==> config.mk <==
export PLATFORM = asap7
export DESIGN_NAME = video_out_gen
export DESIGN_NICKNAME = d
export VERILOG_FILES = /design/src/rtl/video_pkg.sv /design/src/rtl/video_out_timing.sv /design/src/rtl/video_out_gen.sv
export SDC_FILE = /design/constraint.sdc
export NUM_CORES = 1
export LEC_CHECK = 0
export BUFFER_PORTS_ARGS = -buffer_cell BUFx2_ASAP7_75t_R
export CAP_MARGIN = 25
export CORE_ASPECT_RATIO = 0.8
export CORE_UTILIZATION = 35
export CORNER = BC
export DETAILED_ROUTE_END_ITERATION = 8
export GPL_ROUTABILITY_DRIVEN = 1
export PLACE_DENSITY = 0.54
export SKIP_LAST_GASP = 1
export SLEW_MARGIN = 0
export SYNTH_ARGS = -nofsm -noshare
export SYNTH_HDL_FRONTEND = slang
export SYNTH_SLANG_ARGS = --single-unit
==> constraint.sdc <==
# times in ps, capacitances in fF
create_clock -name clk -period 440 [get_ports clk]
set_input_delay 88 -clock clk [delete_from_list [all_inputs] [get_ports clk]]
set_output_delay 88 -clock clk [all_outputs]
set_load 2 [all_outputs]
==> src/rtl/video_pkg.sv <==
// -----------------------------------------------------------------------------
// video_pkg
// Shared definitions for the video output generator and the video input reader:
// default raster geometry, counter width and the run/idle state encoding.
// -----------------------------------------------------------------------------
package video_pkg;

  // Default raster: 640x480 active, 160 blanking cycles per line and
  // 40 blanking lines per frame (800 x 520 total).
  localparam int WIDTH_DEF  = 640;
  localparam int HEIGHT_DEF = 480;
  localparam int LSYNC_DEF  = 160;
  localparam int FSYNC_DEF  = 40;

  // Raster position counters are 10 bits wide (covers 0..799 and 0..519).
  localparam int CNT_W = 10;

  typedef enum logic {
    ST_IDLE = 1'b0,
    ST_RUN  = 1'b1
  } video_state_e;

endpackage

==> src/rtl/video_out_timing.sv <==
// -----------------------------------------------------------------------------
// video_out_timing
// Run/idle controller and raster position counters for the video output path.
//
// Ports:
//   clk        - clock, rising edge
//   nRST       - asynchronous active-low reset
//   en         - frame generation enable
//   fifo_empty - pixel FIFO empty flag (a frame only starts with data ready)
//   run        - high while a frame is being generated
//   h_cnt      - pixel position in the line, 0..p_WIDTH+p_LSYNC-1
//   v_cnt      - line position in the frame, 0..p_HEIGHT+p_FSYNC-1
// -----------------------------------------------------------------------------
module video_out_timing
  import video_pkg::*;
#(
  parameter int p_WIDTH  = WIDTH_DEF,
  parameter int p_HEIGHT = HEIGHT_DEF,
  parameter int p_LSYNC  = LSYNC_DEF,
  parameter int p_FSYNC  = FSYNC_DEF
) (
  input  logic             clk,
  input  logic             nRST,
  input  logic             en,
  input  logic             fifo_empty,
  output logic             run,
  output logic [CNT_W-1:0] h_cnt,
  output logic [CNT_W-1:0] v_cnt
);

  localparam logic [CNT_W-1:0] H_LAST = CNT_W'(p_WIDTH + p_LSYNC - 1);
  localparam logic [CNT_W-1:0] V_LAST = CNT_W'(p_HEIGHT + p_FSYNC - 1);

  video_state_e state;
  video_state_e next_state;
  logic         line_end;
  logic         frame_end;

  assign line_end  = (h_cnt == H_LAST);
  assign frame_end = line_end && (v_cnt == V_LAST);
  assign run       = (state == ST_RUN);

  always_ff @(posedge clk or negedge nRST) begin
    if (!nRST) begin
      state <= ST_IDLE;
    end else begin
      // NOTE: sequential state uses non-blocking assignments so every
      // register samples the pre-edge values of the others.
      state <= next_state;
    end
  end

  // en is only consulted on the final cycle of a frame, so dropping it
  // mid-frame lets the current frame finish.
  always_comb begin
    // NOTE: default first so every path assigns next_state and no latch forms.
    next_state = state;
    case (state)
      ST_IDLE: if (en && !fifo_empty) next_state = ST_RUN;
      ST_RUN:  if (frame_end && !en)  next_state = ST_IDLE;
      default: next_state = ST_IDLE;
    endcase
  end

  always_ff @(posedge clk or negedge nRST) begin
    if (!nRST) begin
      h_cnt <= '0;
      v_cnt <= '0;
    end else if (state != ST_RUN) begin
      h_cnt <= '0;
      v_cnt <= '0;
    end else if (line_end) begin
      h_cnt <= '0;
      v_cnt <= (v_cnt == V_LAST) ? '0 : v_cnt + 1'b1;
    end else begin
      h_cnt <= h_cnt + 1'b1;
    end
  end

endmodule

==> src/rtl/video_out_gen.sv <==
// -----------------------------------------------------------------------------
// video_out_gen
// Streams 32-bit words from a show-ahead FIFO out as a raster of 8-bit pixels,
// four pixels per word (most significant byte first), with line/frame valid
// strobes and a sticky underflow flag.
//
// Ports:
//   clk         - clock, rising edge
//   nRST        - asynchronous active-low reset
//   en          - frame generation enable
//   fifo_data   - FIFO head word, valid while fifo_empty is low
//   fifo_empty  - FIFO empty flag
//   fifo_r_e    - FIFO pop (combinational), one word per asserted cycle
//   pixel_out   - registered pixel byte, zero outside active pixels
//   line_valid  - registered, high on active pixels
//   frame_valid - registered, high during active lines incl. their blanking
//   underflow   - registered, sticky until reset: a group start found no data
// -----------------------------------------------------------------------------
module video_out_gen
  import video_pkg::*;
#(
  parameter int p_WIDTH  = WIDTH_DEF,
  parameter int p_HEIGHT = HEIGHT_DEF,
  parameter int p_LSYNC  = LSYNC_DEF,
  parameter int p_FSYNC  = FSYNC_DEF
) (
  input  logic        clk,
  input  logic        nRST,
  input  logic        en,
  input  logic [31:0] fifo_data,
  input  logic        fifo_empty,
  output logic        fifo_r_e,
  output logic [7:0]  pixel_out,
  output logic        line_valid,
  output logic        frame_valid,
  output logic        underflow
);

  localparam logic [CNT_W-1:0] H_ACT = CNT_W'(p_WIDTH);
  localparam logic [CNT_W-1:0] V_ACT = CNT_W'(p_HEIGHT);

  logic             run;
  logic [CNT_W-1:0] h_cnt;
  logic [CNT_W-1:0] v_cnt;
  logic             in_frame;
  logic             active;
  logic             group_start;
  logic [23:0]      stored;

  video_out_timing #(
    .p_WIDTH  (p_WIDTH),
    .p_HEIGHT (p_HEIGHT),
    .p_LSYNC  (p_LSYNC),
    .p_FSYNC  (p_FSYNC)
  ) u_timing (
    .clk        (clk),
    .nRST       (nRST),
    .en         (en),
    .fifo_empty (fifo_empty),
    .run        (run),
    .h_cnt      (h_cnt),
    .v_cnt      (v_cnt)
  );

  assign in_frame    = run && (v_cnt < V_ACT);
  assign active      = in_frame && (h_cnt < H_ACT);
  assign group_start = active && (h_cnt[1:0] == 2'd0);
  // Run state is cleared asynchronously by nRST, so no pop can leak out
  // while reset is held.
  assign fifo_r_e    = group_start && !fifo_empty;

  always_ff @(posedge clk or negedge nRST) begin
    if (!nRST) begin
      // NOTE: the stored word is reset too so a reset mid-group can never
      // replay stale bytes from an abandoned frame.
      pixel_out   <= '0;
      line_valid  <= 1'b0;
      frame_valid <= 1'b0;
      underflow   <= 1'b0;
      stored      <= '0;
    end else begin
      line_valid  <= active;
      frame_valid <= in_frame;
      if (group_start) begin
        if (!fifo_empty) begin
          pixel_out <= fifo_data[31:24];
          stored    <= fifo_data[23:0];
        end else begin
          // Starved group: emit four zero pixels, raster timing untouched.
          pixel_out <= '0;
          stored    <= '0;
          underflow <= 1'b1;
        end
      end else if (active) begin
        case (h_cnt[1:0])
          2'd1:    pixel_out <= stored[23:16];
          2'd2:    pixel_out <= stored[15:8];
          default: pixel_out <= stored[7:0];
        endcase
      end else begin
        pixel_out <= '0;
      end
    end
  end

endmodule

==> asap7_excerpts/config.mk <==
# Excerpt of asap7/config.mk
# A value set with ?= is a default, which the design's own settings replace.
export DONT_USE_CELLS          = *x1p*_ASAP7* *xp*_ASAP7*
export DONT_USE_CELLS          += SDF* ICG*
export IO_PLACER_H             ?= M4
export IO_PLACER_V             ?= M5
export PLACE_DENSITY ?= 0.60
export MIN_ROUTING_LAYER       ?= M2
export MIN_CLK_ROUTING_LAYER   ?= M4
export MAX_ROUTING_LAYER       ?= M7
==> asap7_excerpts/tech.lef <==
# Excerpt of asap7/lef/asap7_tech_1x_201209.lef
LAYER M2
  TYPE ROUTING ;
  DIRECTION HORIZONTAL ;
  WIDTH 0.018 ;
  PITCH 0.045 0.036 ;
END M2
LAYER M3
  TYPE ROUTING ;
  DIRECTION VERTICAL ;
  PITCH 0.036 ;
  WIDTH 0.018 ;
END M3
LAYER M4
  TYPE ROUTING ;
  DIRECTION HORIZONTAL ;
  PITCH 0.048 ;
  WIDTH 0.024 ;
END M4
LAYER M5
  TYPE ROUTING ;
  DIRECTION VERTICAL ;
  PITCH 0.048 ;
  WIDTH 0.024 ;
END M5
LAYER M6
  TYPE ROUTING ;
  DIRECTION HORIZONTAL ;
  PITCH 0.064 ;
  WIDTH 0.032 ;
END M6
LAYER M7
  TYPE ROUTING ;
  DIRECTION VERTICAL ;
  PITCH 0.064 ;
  WIDTH 0.032 ;
  TYPE ROUTING ;
  DIRECTION VERTICAL ;
END M7
# Excerpt of asap7/lef/asap7sc7p5t_28_R_1x_220121a.lef
SITE asap7sc7p5t
  CLASS CORE ;
  SIZE 0.054 BY 0.270 ;
END asap7sc7p5t
==> asap7_excerpts/setRC.tcl <==
# Excerpt of asap7/setRC.tcl
# Resistance in kohm and capacitance in fF, per um of wire. Final timing uses extracted values instead.
set_layer_rc -layer M2 -resistance 4.62311E-02 -capacitance 1.84542E-01
set_layer_rc -layer M3 -resistance 3.63251E-02 -capacitance 1.53955E-01
set_layer_rc -layer M4 -resistance 2.03083E-02 -capacitance 1.89434E-01
set_layer_rc -layer M5 -resistance 1.93005E-02 -capacitance 1.71593E-01
set_layer_rc -layer M6 -resistance 1.18619E-02 -capacitance 1.76146E-01
set_layer_rc -layer M7 -resistance 1.25311E-02 -capacitance 1.47030E-01
set_wire_rc -signal -resistance 3.23151E-02 -capacitance 1.73323E-01
set_wire_rc -clock -resistance 5.13971E-02 -capacitance 1.44549E-01
==> asap7_excerpts/cells.lib <==
/* Excerpt of the cell library that the flow read, with its values unchanged. It holds, for a
   selection of cell families, the type with the most total area after synthesis (run 1). Some cells
   of the worst setup path after layout (run 1) are included. Some of that path's arcs have their
   delay table, with only the index points near the path's slews and loads. All files have the units
   and conditions of the first. Other cells, attributes and tables are omitted. */
/* asap7/lib/NLDM/asap7sc7p5t_INVBUF_RVT_FF_nldm_220122.lib.gz */
library (asap7sc7p5t_INVBUF_RVT_FF_nldm_211120) {
  delay_model : table_lookup;
  capacitive_load_unit (1,ff);
  leakage_power_unit : "1pW";
  time_unit : "1ps";
  voltage_unit : "1V";
  input_threshold_pct_fall : 50;
  input_threshold_pct_rise : 50;
  nom_temperature : 0;
  nom_voltage : 0.77;
  output_threshold_pct_fall : 50;
  output_threshold_pct_rise : 50;
  slew_lower_threshold_pct_fall : 10;
  slew_lower_threshold_pct_rise : 10;
  slew_upper_threshold_pct_fall : 90;
  slew_upper_threshold_pct_rise : 90;
  operating_conditions (PVT_0P77V_0C) {
    process : 1;
    temperature : 0;
    voltage : 0.77;
  }
  lu_table_template (delay_template_7x7_x1) {
    variable_1 : input_net_transition;
    variable_2 : total_output_net_capacitance;
  }
  cell (BUFx2_ASAP7_75t_R) {
    area : 0.0729;
    pin (Y) {
      direction : output;
      function : "A";
      timing () {
        related_pin : "A";
        timing_sense : positive_unate;
        timing_type : combinational;
        cell_rise (delay_template_7x7_x1) {
          index_1 ("5, 10");
          index_2 ("1.44, 2.88");
          values ( \
            "12.833, 15.1458", \
            "14.375, 16.6819" \
          );
        }
      }
    }
    pin (A) {
      direction : input;
      capacitance : 0.577042;
    }
  }
  cell (INVx1_ASAP7_75t_R) {
    area : 0.04374;
    pin (Y) {
      direction : output;
      function : "!A";
      timing () {
        related_pin : "A";
        timing_sense : negative_unate;
        timing_type : combinational;
        cell_rise (delay_template_7x7_x1) {
          index_1 ("20, 40, 80");
          index_2 ("11.52, 23.04");
          values ( \
            "38.7117, 68.7532", \
            "45.8807, 76.0423", \
            "59.6935, 89.9615" \
          );
        }
      }
    }
    pin (A) {
      direction : input;
      capacitance : 0.683716;
    }
  }
}
/* asap7/lib/NLDM/asap7sc7p5t_SIMPLE_RVT_FF_nldm_211120.lib.gz */
library (asap7sc7p5t_SIMPLE_RVT_FF_nldm_250407) {
  lu_table_template (delay_template_7x7) {
    variable_1 : input_net_transition;
    variable_2 : total_output_net_capacitance;
  }
  cell (AND2x2_ASAP7_75t_R) {
    area : 0.08748;
    pin (Y) {
      direction : output;
      function : "(A * B)";
      timing () {
        related_pin : "B";
        timing_sense : positive_unate;
        timing_type : combinational;
        cell_rise (delay_template_7x7) {
          index_1 ("5, 10, 20, 40");
          index_2 ("1.44, 2.88");
          values ( \
            "14.5526, 17.064", \
            "16.0074, 18.5079", \
            "18.674, 21.1732", \
            "22.2, 24.7497" \
          );
        }
      }
    }
    pin (A) {
      direction : input;
      capacitance : 0.565527;
    }
    pin (B) {
      direction : input;
      capacitance : 0.577011;
    }
  }
  cell (AND3x1_ASAP7_75t_R) {
    area : 0.08748;
    cell_leakage_power : 64.4823;
    leakage_power () {
      value : 64.4823;
    }
    pin (Y) {
      direction : output;
      function : "(A * B * C)";
    }
    pin (A) {
      direction : input;
      capacitance : 0.653322;
    }
    pin (B) {
      direction : input;
      capacitance : 0.612447;
    }
    pin (C) {
      direction : input;
      capacitance : 0.645417;
    }
  }
  cell (AND5x1_ASAP7_75t_R) {
    area : 0.11664;
    pin (Y) {
      direction : output;
      function : "(A * B * C * D * E)";
      timing () {
        related_pin : "A";
        timing_sense : positive_unate;
        timing_type : combinational;
        cell_rise (delay_template_7x7) {
          index_1 ("40, 80, 160, 320");
          index_2 ("5.76, 11.52");
          values ( \
            "46.6316, 62.6199", \
            "52.1097, 68.4059", \
            "59.9927, 76.1255", \
            "71.4685, 87.565" \
          );
        }
      }
    }
    pin (A) {
      direction : input;
      capacitance : 0.565781;
    }
    pin (B) {
      direction : input;
      capacitance : 0.521039;
    }
    pin (C) {
      direction : input;
      capacitance : 0.519626;
    }
    pin (D) {
      direction : input;
      capacitance : 0.519304;
    }
    pin (E) {
      direction : input;
      capacitance : 0.560405;
    }
  }
  cell (NOR2x1_ASAP7_75t_R) {
    area : 0.08748;
    cell_leakage_power : 45.8729;
    leakage_power () {
      value : 45.8729;
    }
    pin (Y) {
      direction : output;
      function : "(!A * !B)";
    }
    pin (A) {
      direction : input;
      capacitance : 1.08944;
    }
    pin (B) {
      direction : input;
      capacitance : 1.10419;
    }
  }
}
/* asap7/lib/NLDM/asap7sc7p5t_SEQ_RVT_FF_nldm_220123.lib */
library (asap7sc7p5t_SEQ_RVT_FF_nldm_220123) {
  lu_table_template (delay_template_7x7) {
    variable_1 : input_net_transition;
    variable_2 : total_output_net_capacitance;
  }
  cell (DFFASRHQNx1_ASAP7_75t_R) {
    area : 0.37908;
    leakage_power () {
      value : 190.671;
    }
    pin (QN) {
      direction : output;
      function : "IQN";
      timing () {
        related_pin : "CLK";
        timing_sense : non_unate;
        timing_type : rising_edge;
        cell_fall (delay_template_7x7) {
          index_1 ("20, 40, 80");
          index_2 ("5.76, 11.52");
          values ( \
            "60.73, 76.2625", \
            "64.8754, 80.4174", \
            "70.3828, 85.9414" \
          );
        }
      }
    }
    pin (CLK) {
      direction : input;
      capacitance : 0.503152;
    }
    pin (D) {
      direction : input;
      capacitance : 0.623429;
    }
    pin (RESETN) {
      direction : input;
      capacitance : 0.802909;
    }
    pin (SETN) {
      direction : input;
      capacitance : 1.16446;
    }
    ff (IQN,IQNN) {
      clear : "!SETN";
      clocked_on : "CLK";
      next_state : "!D";
      preset : "!RESETN";
    }
  }
}
# --- After elaboration in Yosys (flattened, before gate mapping) ---
# Index checks and enable logic that the tools add are counted.
classes:
  addsub: 2
  magnitude_cmp: 2
  n_eq_ne: 5
  n_mux: 13
  bitwise: 1
  n_reduce_logical: 11
ops:
  columns: ["op", "count"]
  rows:
  - ["$mux W10", 5]
  - ["$mux W24", 1]
  - ["$mux W8", 3]
  - ["$add A10 B1 Y10 const B", 2]
  - ["$eq A10 B10 Y1 const B", 2]
  - ["$pmux W8 S2", 1]
  - ["$lt A10 B10 Y1 const B", 1]
  - ["$lt A10 B9 Y1 const B", 1]
  - ["$logic_and A1 B1 Y1", 7]
  - ["$eq A2 B1 Y1 const B", 1]
  - ["$eq A2 B2 Y1 const B", 1]
  - ["$logic_not A1 Y1", 2]
  - ["$logic_not A2 Y1", 1]
  - ["$mux W1", 2]
  - ["$ne A2 B2 Y1 const B", 1]
  - ["$pmux W1 S2", 1]
  - ["$reduce_and A2 Y1", 1]
  - ["$not A1 Y1", 1]
word_totals:
  register_bits: 56
  elab_cells: 42

# --- Longest topological paths before layout ---
# Gate-level depths: netlist (run 1).
depth:
  word_depth: 5
  mapped_depth: 8
  ltp_nobuf: 5

# --- Hierarchy ---
# Synthesis (run 1) repeated with hierarchy kept, for this count alone.
unflattened:
  hier_cells: 296
  area_unflattened_um2: 42.792
modules_own_cells:
  columns: ["mod", "instances", "cells_per_inst", "area_each_um2", "seq_area_each_um2"]
  rows:
  - ["video_out_gen", 1, 175, 25.296, 13.268]
  - ["video_out_timing", 1, 121, 17.496, 7.961]

# --- Worst setup path after synthesis (run 1) ---
# OpenSTA, ideal clock, no wires.
synth_path:
  path_kind: "register to output"
  start: "register u_timing.h_cnt[0]"
  end: "output port fifo_r_e"
  t_arrival_ps: 175.8
  required_time_ps: 352.0
  setup_slack_ps: 176.2
  path_stages_with_launch: 6
  cell_sequence: "DFFASRHQNx1 > BUFx2 > AND2x2 > AND5x1 > BUFx2 > AND2x2"
synth_via:
  elab_chain_cells: 4
  word_cells_on_any_way: 5
  cone_classes: "1 x order compare; 4 x reduce/logical"
synth_rtl:
  columns: ["element", "line", "rtl"]
  rows:
  - ["start: declaration", "video_out_timing.sv:27", "output logic [CNT_W-1:0] h_cnt,"]
  - ["start signal: assignment", "video_out_timing.sv:76", "h_cnt <= h_cnt + 1'b1;"]
  - ["$lt A10 B10 Y1", "video_out_gen.sv:66", "assign active = in_frame && (h_cnt < H_ACT);"]
  - ["$logic_and A1 B1 Y1", "video_out_gen.sv:66", null]
  - ["$logic_and A1 B1 Y1 *", "video_out_gen.sv:67", "assign group_start = active && (h_cnt[1:0] == 2'd0);"]
  - ["$logic_and A1 B1 Y1 *", "video_out_gen.sv:70", "assign fifo_r_e = group_start && !fifo_empty;"]
  - ["end: declaration", "video_out_gen.sv:32", "output logic fifo_r_e,"]
# Every way passes the cells marked *; elsewhere a longest branch is shown, timed or not.

# --- Worst setup path after layout (run 1) ---
layout_path:
  start: "register u_timing.state, in the netlist u_timing.run"
  end: "output port fifo_r_e"
layout_via:
  elab_chain_cells: 4
layout_rtl:
  columns: ["element", "line", "rtl"]
  rows:
  - ["start: declaration", "video_out_timing.sv:34", "video_state_e state;"]
  - ["start signal: assignment", "video_out_timing.sv:49", "state <= next_state;"]
  - ["$logic_and A1 B1 Y1", "video_out_gen.sv:65", "assign in_frame = run && (v_cnt < V_ACT);"]
  - ["$logic_and A1 B1 Y1", "video_out_gen.sv:66", null]
  - ["$logic_and A1 B1 Y1", "video_out_gen.sv:67", null]
  - ["$logic_and A1 B1 Y1", "video_out_gen.sv:70", null]
# Every way passes these cells.

# --- The excerpt's cells in the synthesized netlist (run 1) ---
synth_cells_by_type:
  columns: ["lib_cell", "count", "area_um2"]
  rows:
  - ["DFFASRHQNx1", 56, 21.228]
  - ["AND3x1", 49, 4.287]
  - ["NOR2x1", 31, 2.712]
  - ["INVx1", 37, 1.618]
  - ["BUFx2", 17, 1.239]
  - ["AND2x2", 12, 1.050]
  - ["AND5x1", 6, 0.700]
  - ["types not in the excerpt (21)", 109, 11.358]
  - ["all cells", 317, 44.192]

# --- Worst setup path after layout (run 1), arc by arc ---
# Loads are pin plus wire capacitance. Wire resistance can move a delay away from a plain table lookup.
layout_launch:
  path_kind: "register to output"
  launch_clk_at_ps: 43.4
layout_arcs:
  columns: ["lib_cell", "arc", "edge_in_out", "wire_delay_in_ps", "in_slew_ps", "load_fF", "cell_delay_ps", "out_arrival_ps"]
  rows:
  - ["DFFASRHQNx1", "CLK->QN", "rise->fall", 0.0, 20.9, 8.46, 67.7, 111.1]
  - ["INVx1", "A->Y", "fall->rise", 0.9, 56.0, 13.85, 56.8, 168.8]
  - ["AND5x1", "A->Y", "rise->rise", 0.6, 92.3, 1.93, 42.4, 211.9]
  - ["AND2x2", "B->Y", "rise->rise", 0.3, 19.9, 0.68, 17.3, 229.5]
  - ["BUFx2", "A->Y", "rise->rise", 0.1, 7.0, 2.25, 14.7, 244.2]
layout_capture:
  t_arrival_ps: 244.4
  required_time_ps: 352.0
  setup_slack_ps: 107.6

==> results of run 1 <==
-- per-stage QoR --
stage | power [mW] | utilization | setup slack (ps) | hold WS [ps]
global route | 0.2825 | 0.4209 | 95.91 | 48.94
finish | 0.2717 | 0.4209 | 107.6 | 46.12
detailed placement | 0.1756 | 0.4140 | 145.1 | 46.39
CTS | 0.2748 | 0.4209 | 102.9 | 46.71
floorplan | 0.1610 | - | 176.2 | 47.56
global placement | 0.1755 | 0.4140 | 149.1 | 46.13
-- power by group --
| group | total, mW | switching, mW | internal [mW] |
|---|---|---|---|
| Combinational | 0.0338 | 0.0181 | 0.0157 |
| Clock | 0.100 | 0.0568 | 0.0435 |
| Sequential | 0.138 | 0.00398 | 0.134 |
-- cell families after synthesis --
| family | after synthesis | synth area share |
|---|---|---|
| buffers and inverters | 58 | 0.07918 |
| AND/OR/NAND/NOR | 166 | 0.3402 |
| XOR/XNOR | 2 | 0.007258 |
| flip-flops | 56 | 0.4804 |
| AO/OA/AOI/OAI | 34 | 0.09205 |
| other | 1 | 0.0009898 |
-- final timing paths --
check / end / slack, ps
setup reg to reg: u_timing.v_cnt[3] / 144
setup / recovery: fifo_r_e / 108
max in group asynchronous: u_timing.v_cnt[6] / 323
min in group asynchronous: stored[6] / 79
hold / removal: underflow / 46
hold reg to reg: underflow / 46
-- synth_stat cells --
master and count:
INVx1 37, BUFx3 1, OR2x2 26, AND4x1 2
AND3x1 49, NAND2x1 9, AO32x1 1, DFFASRHQNx1 56
OA31x2 2, OR4x1 13, BUFx2 17, AOI21x1 9
TIEHIx1 1, AOI211x1 1, OA211x2 2, OAI21x1 8
BUFx12f 1, XOR2x2 1, AND5x1 6, XNOR2x2 1
OR3x1 14, AO21x1 3, OAI22x1 1, BUFx6f 2
OR5x1 4, NOR2x1 31, OA21x2 7, AND2x2 12
-- registers in the layout, summed over array words and instances, names as in the netlist --
register	count
u_timing.h_cnt	10
pixel_out	8
u_timing.run	1
stored	24
line_valid	1
u_timing.v_cnt	10
frame_valid	1
underflow	1
-- worst max-delay path, delay by kind of cell, from the launching register on --
| kind | cells | cell delay [ps] |
|---|---|---|
| simple gates | 2 | 60 |
| flops | 1 | 68 |
| buf+inv | 2 | 71 |
-- routing by layer --
| layer | part of all wire | GRT usage | vias to the layer above |
|---|---|---|---|
| M7 | 0 | 0 | - |
| M6 | 0 | 0 | 0 |
| M5 | 0.033 | 0.01755 | 0 |
| M4 | 0.077 | 0.02291 | 24 |
| M3 | 0.41 | 0.09270 | 131 |
| M2 | 0.48 | 0.1602 | 1647 |
| M1 | - | - | 1180 |
-- final cells by class --
cell class	count	share of cell area
clock buffers	8	0.01622
repair buffers	49	0.07027
tie cells	56	0.04780
well taps	72	0.04097
multi-input cells	202	0.3789
inverters	37	0.03158
flip-flops and latches	56	0.4142
==> qor.csv, run 1 <==
stage;metric;value;unit
worst_setup_path;worst stage delay on the critical path;68;ps
synthesis;share of the synthesized area in the top cell type;0.4804;
worst_setup_path;CP Cell Sequence;INVx1 > AND5x1 > AND2x2 > BUFx2;
clock_network;Setup Buffers After CTS;0;
die;Initial Util;0.3629;
global_route;first-pass GRT wire length;1.326;mm
synthesis;sequential element share of the synthesized area;0.4804;
drt;routed vias/inst;6.213;
placed_design;Detail Placement HPWL;600.7;µm
clock_network;PostCTS Resize Cnt;0;
die;Die X;14.56;µm
sta;Fmax achieved;3009;MHz
sta;worst-margin pin slew;192.1;ps
final_layout;Ant. Diodes;0;
synthesis;Mapped Avg Cell Area;0.1394;µm²
worst_setup_path;R2R depth;4;
final_layout;fraction of layout cells with a size suffix above 1;0.2647;
worst_setup_path;Worst Setup Start Kind;register;
clock_network;hold buffers post-CTS;0;
final_layout;commonest non-fill, non-tap cells in the layout;DFFASRHQNx1 (56), TIEHIx1 (56), AND3x1 (49), BUFx2 (49), INVx1 (37);
worst_setup_path;RR Startpoint;u_timing.h_cnt[0];
worst_setup_path;CP Data Required Time;352;ps
sta;clock skew;2.698;ps
final_layout;fillers;635;
final_layout;final net count;443;
worst_hold_path;worst hold stages;2;
sta;crit path time final;332.4;ps
clock_network;CTS max path bufs;2;
power;worst vdd ir;1455;µV
final_layout;Multi-input gate area;19.42;µm²
worst_hold_path;HP Class;reg2reg;
drt;via count;2982;
sta;Final Setup Violations;0;
synthesis;synth top area cells;DFFASRHQNx1 (48%), AND3x1 (9.7%), NOR2x1 (6.1%), OR2x2 (5.1%), INVx1 (3.7%);
worst_setup_path;slowest CP cell;DFFASRHQNx1;
power;Power Dens Cells;5302;mW/mm²
clock_network;clock-pin transition on the worst setup and hold timing paths;21;ps
sta;final period utilization;0.7554;
power;P_leak;24.74;nW
die;CORE AREA;121.8;µm²
drt;wire length on M2;401;µm
drt;Avg WL per Cell;1.754;µm
placed_design;Buffers on Ports;47;
synthesis;Distinct cells, synth;28;
die;num rows;36;
worst_hold_path;min-delay src;underflow;
die;DIE AREA;175.5;µm²
synthesis;synthesized cell area;44.19;µm²
final_layout;register area;21.23;µm²
sta;slew margin rel.;0.3997;
placed_design;DP Area;50.42;µm²
worst_setup_path;crit end category;output pin;
placed_design;GPL Wtd Cong;0.5423;
drt;1st-iter DRT viols;80;
sta;Max Slew Vio Count;0;
drt;M4 routed WL;65;µm
final_layout;design area;51.25;µm²
sta;RSZ-0062 raised after global routing;no;
global_route;global route total overflow;0;
final_layout;Final Non-Filler Cells;480;
clock_network;clock latency on the worst-skew pair;44;ps
clock_network;Num CTS Buffers;5;
drt;router iterations before antenna repair;4;
outcome;status;complete, no violations;
job;max-cap violation count;0;
drt;ANT nets after route;0;
worst_setup_path;CP Max Fanout;18;
global_route;vias in the first global route;2644;
clock_network;clock sink total;56;
worst_setup_path;Critical Path AT;244;ps
die;I/O pin total;48;
global_route;total global-route track usage;0.05888;
worst_setup_path;Crit Path Class;reg2out;
synthesis;Seq cells post-synth;56;
die;Die Ht;12.05;µm
synthesis;Syn. warnings;1;
global_route;largest net degree at the start of global routing;57;
synthesis;most area-hungry cell type in the Yosys netlist;DFFASRHQNx1;
final_layout;Area Growth Syn to Fin;15.97;%
sta;Final Hold Vio Count;0;
drt;DRC viols;0;
drt;final wirelength;842;µm
synthesis;Synth Instances;317;
worst_setup_path;CP Launch Point;u_timing.run;
placed_design;Inst Count DP;472;
clock_network;clk root buf;BUFx4;
drt;WL M3;347;µm
clock_network;CTS tree;done;
clock_network;H-Tree Level Count;2;
sta;Fin Setup TNS;0;ps
Power figures use the tool's default switching activity.
==> run 2, diff against run 1 <==
- clock period: 440 -> 340 ps (I/O delays scaled with it)
==> run 2 against run 1 <==
  * Design area grew 0.54%
  * Flip-flop and latch count is the same
  * Critical path depth grew 1
  * Highest routed layer unchanged
==> qor.csv, run 2 (synthesized netlist as in run 1, its figures left out) <==
stage;metric;value;unit;change
placed_design;Inst Count DP;475;;was 472
worst_hold_path;worst hold stages;3;;was 2
final_layout;Final Non-Filler Cells;483;;was 480
job;max-cap violation count;0;;unchanged
sta;Final Hold Vio Count;0;;unchanged
drt;wire length on M2;393;µm;was 401 µm
worst_setup_path;RR Startpoint;u_timing.h_cnt[0];;unchanged
final_layout;max FFs per register;24;;unchanged
global_route;Most Used Layer, Global Route;M2;;unchanged
die;CORE AREA;121.8;µm²;unchanged
sta;post-route setup slack;52.12;ps;was 107.6 ps
placed_design;Buffers on Ports;47;;unchanged
clock_network;H-Tree Level Count;2;;unchanged
placed_design;DP Area;50.68;µm²;was 50.42 µm²
drt;via count;3031;;was 2982
power;Comb pwr share;0.123;;was 0.124
worst_setup_path;CP Cell Sequence;BUFx3 > AND2x2 > AND5x1 > AND2x2 > BUFx2;;was INVx1 > AND5x1 > AND2x2 > BUFx2
drt;1st-iter DRT viols;66;;was 80
global_route;vias in the first global route;2801;;was 2644
global_route;first-pass GRT wire length;1.365;mm;was 1.326 mm
drt;WL M3;337;µm;was 347 µm
worst_setup_path;FF-to-FF End;stored[14];;was u_timing.v_cnt[3]
drt;ANT nets after route;0;;unchanged
placed_design;GPL Wtd Cong;0.5191;;was 0.5423
placed_design;Detail Placement HPWL;598.1;µm;was 600.7 µm
global_route;M3 usage;0.09598;;was 0.09270
power;P_leak;25.17;nW;was 24.74 nW
sta;worst-margin pin slew;182.1;ps;was 192.1 ps
worst_setup_path;Critical Path AT;220;ps;was 244 ps
worst_setup_path;worst stage delay on the critical path;46;ps;was 68 ps
die;Die X;14.56;µm;unchanged
clock_network;clk root buf;BUFx4;;unchanged
sta;Final Setup Violations;0;;unchanged
drt;routed vias/inst;6.275;;was 6.213
worst_setup_path;Reg2Reg Setup Slack;74;ps;was 144 ps
global_route;M2 Usage GRT;0.1585;;was 0.1602
die;DIE AREA;175.5;µm²;unchanged
sta;clock skew;3.326;ps;was 2.698 ps
final_layout;Most flops, register;stored;;unchanged
worst_hold_path;HP Class;in2reg;;was reg2reg
power;register share of total power;0.501;;was 0.506
sta;slew margin rel.;0.4309;;was 0.3997
die;Initial Util;0.3629;;unchanged
clock_network;CTS max path bufs;2;;unchanged
global_route;largest net degree at the start of global routing;57;;unchanged
global_route;global route total overflow;0;;unchanged
worst_setup_path;crit-path most repeated cell;AND2x2;;
worst_setup_path;Crit. path cell count;5;;was 4
worst_setup_path;slowest CP cell;DFFASRHQNx1;;unchanged
final_layout;Area Growth Syn to Fin;16.60;%;was 15.97%
worst_setup_path;Crit Path Class;reg2out;;unchanged
clock_network;PostCTS Resize Cnt;0;;unchanged
power;Power Dens Cells;6894;mW/mm²;was 5302 mW/mm²
power;Power Total;0.3552;mW;was 0.2717 mW
clock_network;hold buffers post-CTS;0;;unchanged
drt;final wirelength;837;µm;was 842 µm
final_layout;fraction of layout cells with a size suffix above 1;0.2701;;was 0.2647
final_layout;Final Core Density;0.4231;;was 0.4209
final_layout;final net count;446;;was 443
final_layout;Largest regs;stored x24, u_timing.h_cnt x10, u_timing.v_cnt x10;;unchanged
drt;Avg WL per Cell;1.733;µm;was 1.754 µm
worst_setup_path;crit end category;output pin;;unchanged
final_layout;commonest non-fill, non-tap cells in the layout;DFFASRHQNx1 (56), TIEHIx1 (56), AND3x1 (49);;was DFFASRHQNx1 (56), TIEHIx1 (56), AND3x1 (49), BUFx2 (49), INVx1 (37)
worst_setup_path;Buf+Inv Stages, Crit Path;2;;unchanged
die;num rows;36;;unchanged
power;switch share;0.3028;;was 0.2904
die;Die Ht;12.05;µm;unchanged
drt;router iterations before antenna repair;2;;was 4
outcome;status;complete, no violations;;unchanged
worst_setup_path;CP Max Fanout;19;;was 18
drt;DRC viols;0;;unchanged
sta;WHS;34.73;ps;was 46.12 ps
drt;M4 routed WL;79;µm;was 65 µm
worst_hold_path;worst hold endpoint;u_timing.run;;was underflow
placed_design;pre-CTS setup slack;87.60;ps;was 145.1 ps
power;Clk pwr share;0.376;;was 0.369
die;I/O pin total;48;;unchanged
clock_network;CTS tree;done;;unchanged
clock_network;clock latency on the worst-skew pair;45;ps;was 44 ps
power;worst vdd ir;2818;µV;was 1455 µV
final_layout;fillers;651;;was 635
clock_network;Num CTS Buffers;5;;unchanged
sta;Max Slew Vio Count;0;;unchanged
worst_setup_path;R2R depth;6;;was 4
clock_network;Setup Buffers After CTS;0;;unchanged
sta;RSZ-0062 raised after global routing;no;;unchanged
global_route;M4 routing resource usage after global routing;0.02472;;was 0.02291
worst_hold_path;min-delay src;en;;was underflow
worst_setup_path;Largest delay share family, worst path;simple AND/OR/NAND/NOR gates;;was buffers and inverters
clock_network;clock-pin transition on the worst setup and hold timing paths;23;ps;was 21 ps
sta;Fmax achieved;3474;MHz;
sta;final period utilization;0.8467;;
final_layout;Ant. Diodes;0;;unchanged
clock_network;clock sink total;56;;unchanged
worst_setup_path;CP Data Required Time;272;ps;was 352 ps
global_route;total global-route track usage;0.05960;;was 0.05888
power;P_sw;0.1076;mW;was 0.07891 mW
sta;Fin Setup TNS;0;ps;unchanged
worst_setup_path;Worst Setup Start Kind;register;;unchanged
final_layout;design area;51.53;µm²;was 51.25 µm²
power;Pint;0.2477;mW;was 0.1928 mW
sta;crit path time final;287.9;ps;
run 2: worst max-delay path by stage:
stage | startpoint | end | slack (ps)
finish | u_timing.h_cnt[0] | fifo_r_e | 52
global placement | u_timing.h_cnt[0] | stored[5] | 87
CTS | u_timing.h_cnt[0] | fifo_r_e | 51
detailed placement | u_timing.h_cnt[0] | stored[8] | 88
floorplan | u_timing.h_cnt[0] | fifo_r_e | 96
global route | u_timing.h_cnt[0] | fifo_r_e | 44
run 2: power by group through the flow:
stage / Clock (mW) / Sequential [mW] / Combinational (mW)
6_report: 0.133 / 0.178 / 0.0438
3_5_place_dp: 0 / 0.183 / 0.0440
3_3_place_gp: 0 / 0.183 / 0.0437
2_1_floorplan: 0 / 0.182 / 0.0263
4_1_cts: 0.136 / 0.178 / 0.0441
5_1_grt: 0.143 / 0.179 / 0.0470
run 2: tightest hold or removal path, delay by kind of cell:
kind | cells | cell delay, ps
buffers and inverters | 2 | 18
AOI/OAI and AO/OA | 1 | 7
run 2: area by class of cell:
cell class | instances | area, µm² | share of cell area
clock inverters | 1 | 0.08748 | 0.001698
clock buffers | 7 | 0.7582 | 0.01471
repair buffers | 52 | 3.864 | 0.07499
inverters | 37 | 1.618 | 0.03141
well taps | 72 | 2.100 | 0.04075
multi-input cells | 202 | 19.42 | 0.3769
flip-flops and latches | 56 | 21.23 | 0.4120
tie cells | 56 | 2.449 | 0.04754
run 2: per-layer routing:
layer  vias up  share of wire
M7           -              0
M6           0              0
M5           0          0.031
M4          26          0.094
M3         156           0.40
M2        1663           0.47
M1        1186              -
==> run 3, diff against run 2 <==
- ABC_AREA: default -> 1
- clock period: 340 -> 270 ps (I/O delays scaled with it)
==> run 3 against run 2 <==
  * Sequential power grew 140%
  * Synthesized cell count grew 11%
  * Via count grew 1.9%
  * Critical path depth grew 1
  * Flip-flop and latch count is the same
  * Design area grew 9.8%
  * Clock power grew 31%
  * Non-clock buffer count grew 5
  * Wire length grew 3.6%
  * Clock skew shrank 0.21 ps
  * Worst hold slack lost 15 ps
  * Largest power group unchanged
==> qor.csv, run 3 <==
stage;metric;value;unit;change
outcome;status;complete, no violations;;unchanged
job;max-cap violation count;0;;unchanged
worst_setup_path;CP Data Required Time;216;ps;was 272 ps
clock_network;clk root buf;BUFx4;;unchanged
synthesis;sequential element share of the synthesized area;0.4428;;was 0.4804
clock_network;CTS tree;done;;unchanged
worst_setup_path;Buf+Inv Stages, Crit Path;2;;unchanged
final_layout;final net count;492;;was 446
sta;Max Slew Vio Count;0;;unchanged
power;Power Dens Cells;17290;mW/mm²;was 6894 mW/mm²
drt;via count;3090;;was 3031
synthesis;synthesized cell area;47.94;µm²;was 44.19 µm²
clock_network;PostCTS Resize Cnt;0;;unchanged
power;Power Total;0.9786;mW;was 0.3552 mW
synthesis;Distinct cells, synth;24;;was 28
sta;WHS;20.20;ps;was 34.73 ps
die;Die X;15.08;µm;was 14.56 µm
worst_setup_path;Crit Path Class;reg2out;;unchanged
worst_setup_path;CP Max Fanout;10;;was 19
die;Initial Util;0.3590;;was 0.3629
global_route;vias in the first global route;3031;;was 2801
final_layout;Area Growth Syn to Fin;18.04;%;was 16.60%
final_layout;max FFs per register;24;;unchanged
sta;RSZ-0062 raised after global routing;no;;unchanged
synthesis;Synth Instances;351;;was 317
final_layout;commonest non-fill, non-tap cells in the layout;NAND2x1 (77), OAI21x1 (56), DFFASRHQNx1 (56), TIEHIx1 (56), INVx1 (53);;was DFFASRHQNx1 (56), TIEHIx1 (56), AND3x1 (49)
drt;routed vias/inst;5.808;;was 6.275
synthesis;share of the synthesized area in the top cell type;0.4428;;was 0.4804
die;num rows;38;;was 36
die;CORE AREA;133.5;µm²;was 121.8 µm²
sta;Final Hold Vio Count;0;;unchanged
synthesis;synth top area cells;DFFASRHQNx1 (44%), NAND2x1 (14%), OAI21x1 (14%), NOR2x1 (5.8%), INVx1 (4.8%);;was DFFASRHQNx1 (48%), AND3x1 (9.7%), NOR2x1 (6.1%), OR2x2 (5.1%), INVx1 (3.7%)
clock_network;clock-pin transition on the worst setup and hold timing paths;24;ps;was 23 ps
drt;Highest Signal Layer;M5;;unchanged
worst_setup_path;Largest delay share family, worst path;flip-flops;;was simple AND/OR/NAND/NOR gates
drt;1st-iter DRT viols;55;;was 66
die;I/O pin total;48;;unchanged
final_layout;most common cell after layout, fill and taps aside;NAND2x1;;
placed_design;Buffers on Ports;47;;unchanged
drt;wire length on M2;398;µm;was 393 µm
clock_network;Num CTS Buffers;5;;unchanged
synthesis;Post-synth ARST share;1.000;;unchanged
synthesis;prevailing post-synth register cell;DFFASRHQNx1;;unchanged
synthesis;Syn. warnings;1;;unchanged
sta;clock skew;3.116;ps;was 3.326 ps
worst_setup_path;CP Cell Sequence;INVx1 > OA21x2 > NOR2x2 > NAND2x2 > NOR2x1 > BUFx2;;was BUFx3 > AND2x2 > AND5x1 > AND2x2 > BUFx2
final_layout;Most flops, register;stored;;unchanged
drt;final wirelength;867;µm;was 837 µm
sta;Fmax achieved;3881;MHz;
die;Die Ht;12.47;µm;was 12.05 µm
global_route;first-pass GRT wire length;1.442;mm;was 1.365 mm
drt;WL M3;369;µm;was 337 µm
global_route;largest net degree at the start of global routing;50;;was 57
sta;crit path time final;257.7;ps;
die;DIE AREA;188.1;µm²;was 175.5 µm²
clock_network;hold buffers post-CTS;0;;unchanged
global_route;global route total overflow;0;;unchanged
sta;worst-margin pin slew;121.6;ps;was 182.1 ps
drt;router iterations before antenna repair;3;;was 2
drt;DRC viols;0;;unchanged
worst_setup_path;Worst Setup Start Kind;register;;unchanged
drt;ANT nets after route;0;;unchanged
clock_network;CTS max path bufs;2;;unchanged
synthesis;Seq cells post-synth;56;;unchanged
sta;post-route setup slack;12.32;ps;was 52.12 ps
clock_network;H-Tree Level Count;2;;unchanged
final_layout;fillers;728;;was 651
global_route;total global-route track usage;0.06099;;was 0.05960
worst_setup_path;worst stage delay on the critical path;52;ps;was 46 ps
synthesis;Mapped Avg Cell Area;0.1366;µm²;was 0.1394 µm²
synthesis;most area-hungry cell type in the Yosys netlist;DFFASRHQNx1;;unchanged
worst_setup_path;slowest CP cell;DFFASRHQNx1;;unchanged
sta;slew margin rel.;0.6199;;was 0.4309
power;P_leak;27.05;nW;was 25.17 nW
placed_design;Detail Placement HPWL;631.7;µm;was 598.1 µm
sta;Fin Setup TNS;0;ps;unchanged
final_layout;fraction of layout cells with a size suffix above 1;0.1798;;was 0.2701
clock_network;clock sink total;56;;unchanged
worst_setup_path;crit end category;output pin;;unchanged
worst_hold_path;HP Class;in2reg;;unchanged
final_layout;Ant. Diodes;0;;unchanged
final_layout;Largest regs;stored x24, u_timing.h_cnt x10, u_timing.v_cnt x10;;unchanged
drt;Avg WL per Cell;1.630;µm;was 1.733 µm
power;worst vdd ir;3793;µV;was 2818 µV
sta;final period utilization;0.9544;;
synthesis;Post-synth top cells;NAND2x1 (77), DFFASRHQNx1 (56), OAI21x1 (56);;was DFFASRHQNx1 (56), AND3x1 (49), INVx1 (37)
sta;Final Setup Violations;0;;unchanged
placed_design;GPL Wtd Cong;0.5134;;was 0.5191
drt;M4 routed WL;62;µm;was 79 µm
clock_network;clock latency on the worst-skew pair;46;ps;was 45 ps
synthesis;most frequent cell after synthesis;NAND2x1;;was DFFASRHQNx1
placed_design;pre-CTS setup slack;43.38;ps;was 87.60 ps
worst_setup_path;Critical Path AT;204;ps;was 220 ps
## run 3: kinds of logic after synthesis
family	Yosys count	synth area share
xor gates and xnor gates	3	0.01004
other	1	0.0009124
buffers and inverters	68	0.07664
AOI/OAI and AO/OA	88	0.2077
and+or+nand+nor	135	0.2619
DFF	56	0.4428
## run 3: final timing paths
| kind | startpoint | to | slack [ps] | cells past startpoint |
|---|---|---|---|---|
| worst max-delay path | u_timing.h_cnt[8] | fifo_r_e | 12 | 6 |
| worst min-delay path | fifo_data[31] | pixel_out[7] | 20 | 3 |
| worst max register to register | u_timing.h_cnt[8] | stored[21] | 44 | 7 |
| worst min register to register | underflow | underflow | 39 | 1 |
| max in group asynchronous | nRST | stored[19] | 177 | 2 |
| min in group asynchronous | nRST | stored[21] | 26 | 1 |
## run 3: area by class of cell
class / count / area (µm²) / area share
Multi-Input combinational cell: 226 / 22.99 / 0.4063
Sequential cell: 56 / 21.23 / 0.3752
Timing Repair Buffer: 57 / 4.476 / 0.07910
Tie cell: 56 / 2.449 / 0.04329
Inverter: 54 / 2.391 / 0.04226
Tap cell: 76 / 2.216 / 0.03917
Clock buffer: 6 / 0.7436 / 0.01314
Clock inverter: 1 / 0.08748 / 0.001546
## run 3: worst reg2reg max path: stages, from the launching register on
cell         delay [ps]
DFFASRHQNx1          52
INVx1                19
OA21x2               25
NOR2x2               22
NAND2x2              16
BUFx6f               36
NAND2x1              35
OAI21x1               8
## run 3: routing by layer
layer / GRT usage / up-vias
M4: 0.01720 / 33
M2: 0.1509 / 1686
M1: - / 1247
M6: 0 / 0
M5: 0.02511 / 0
M7: 0 / -
M3: 0.1080 / 124
## run 3: report_power, final
part           leakage, nW  total (mW)  internal (mW)  switching (mW)
clock                0.674       0.174         0.0724           0.102
combinational         20.2       0.382          0.149           0.234
sequential            6.14       0.422          0.371          0.0510
total                 27.1       0.979          0.592           0.387
## run 3: metrics by stage
stage	area [µm²]	cells	utilization
after global placement	55.32	520	0.4143
final	56.59	532	0.4238
after detailed placement	55.32	520	0.4143
after floorplan	50.34	406	-
after global routing	56.59	532	0.4238
after CTS	56.32	529	0.4218
## run 3: repair_timing
item | 4_1_cts | 5_1_grt
setup endpoints to repair | 1 | 1
setup buffers | 2 | 3
pin swaps | 0 | 1
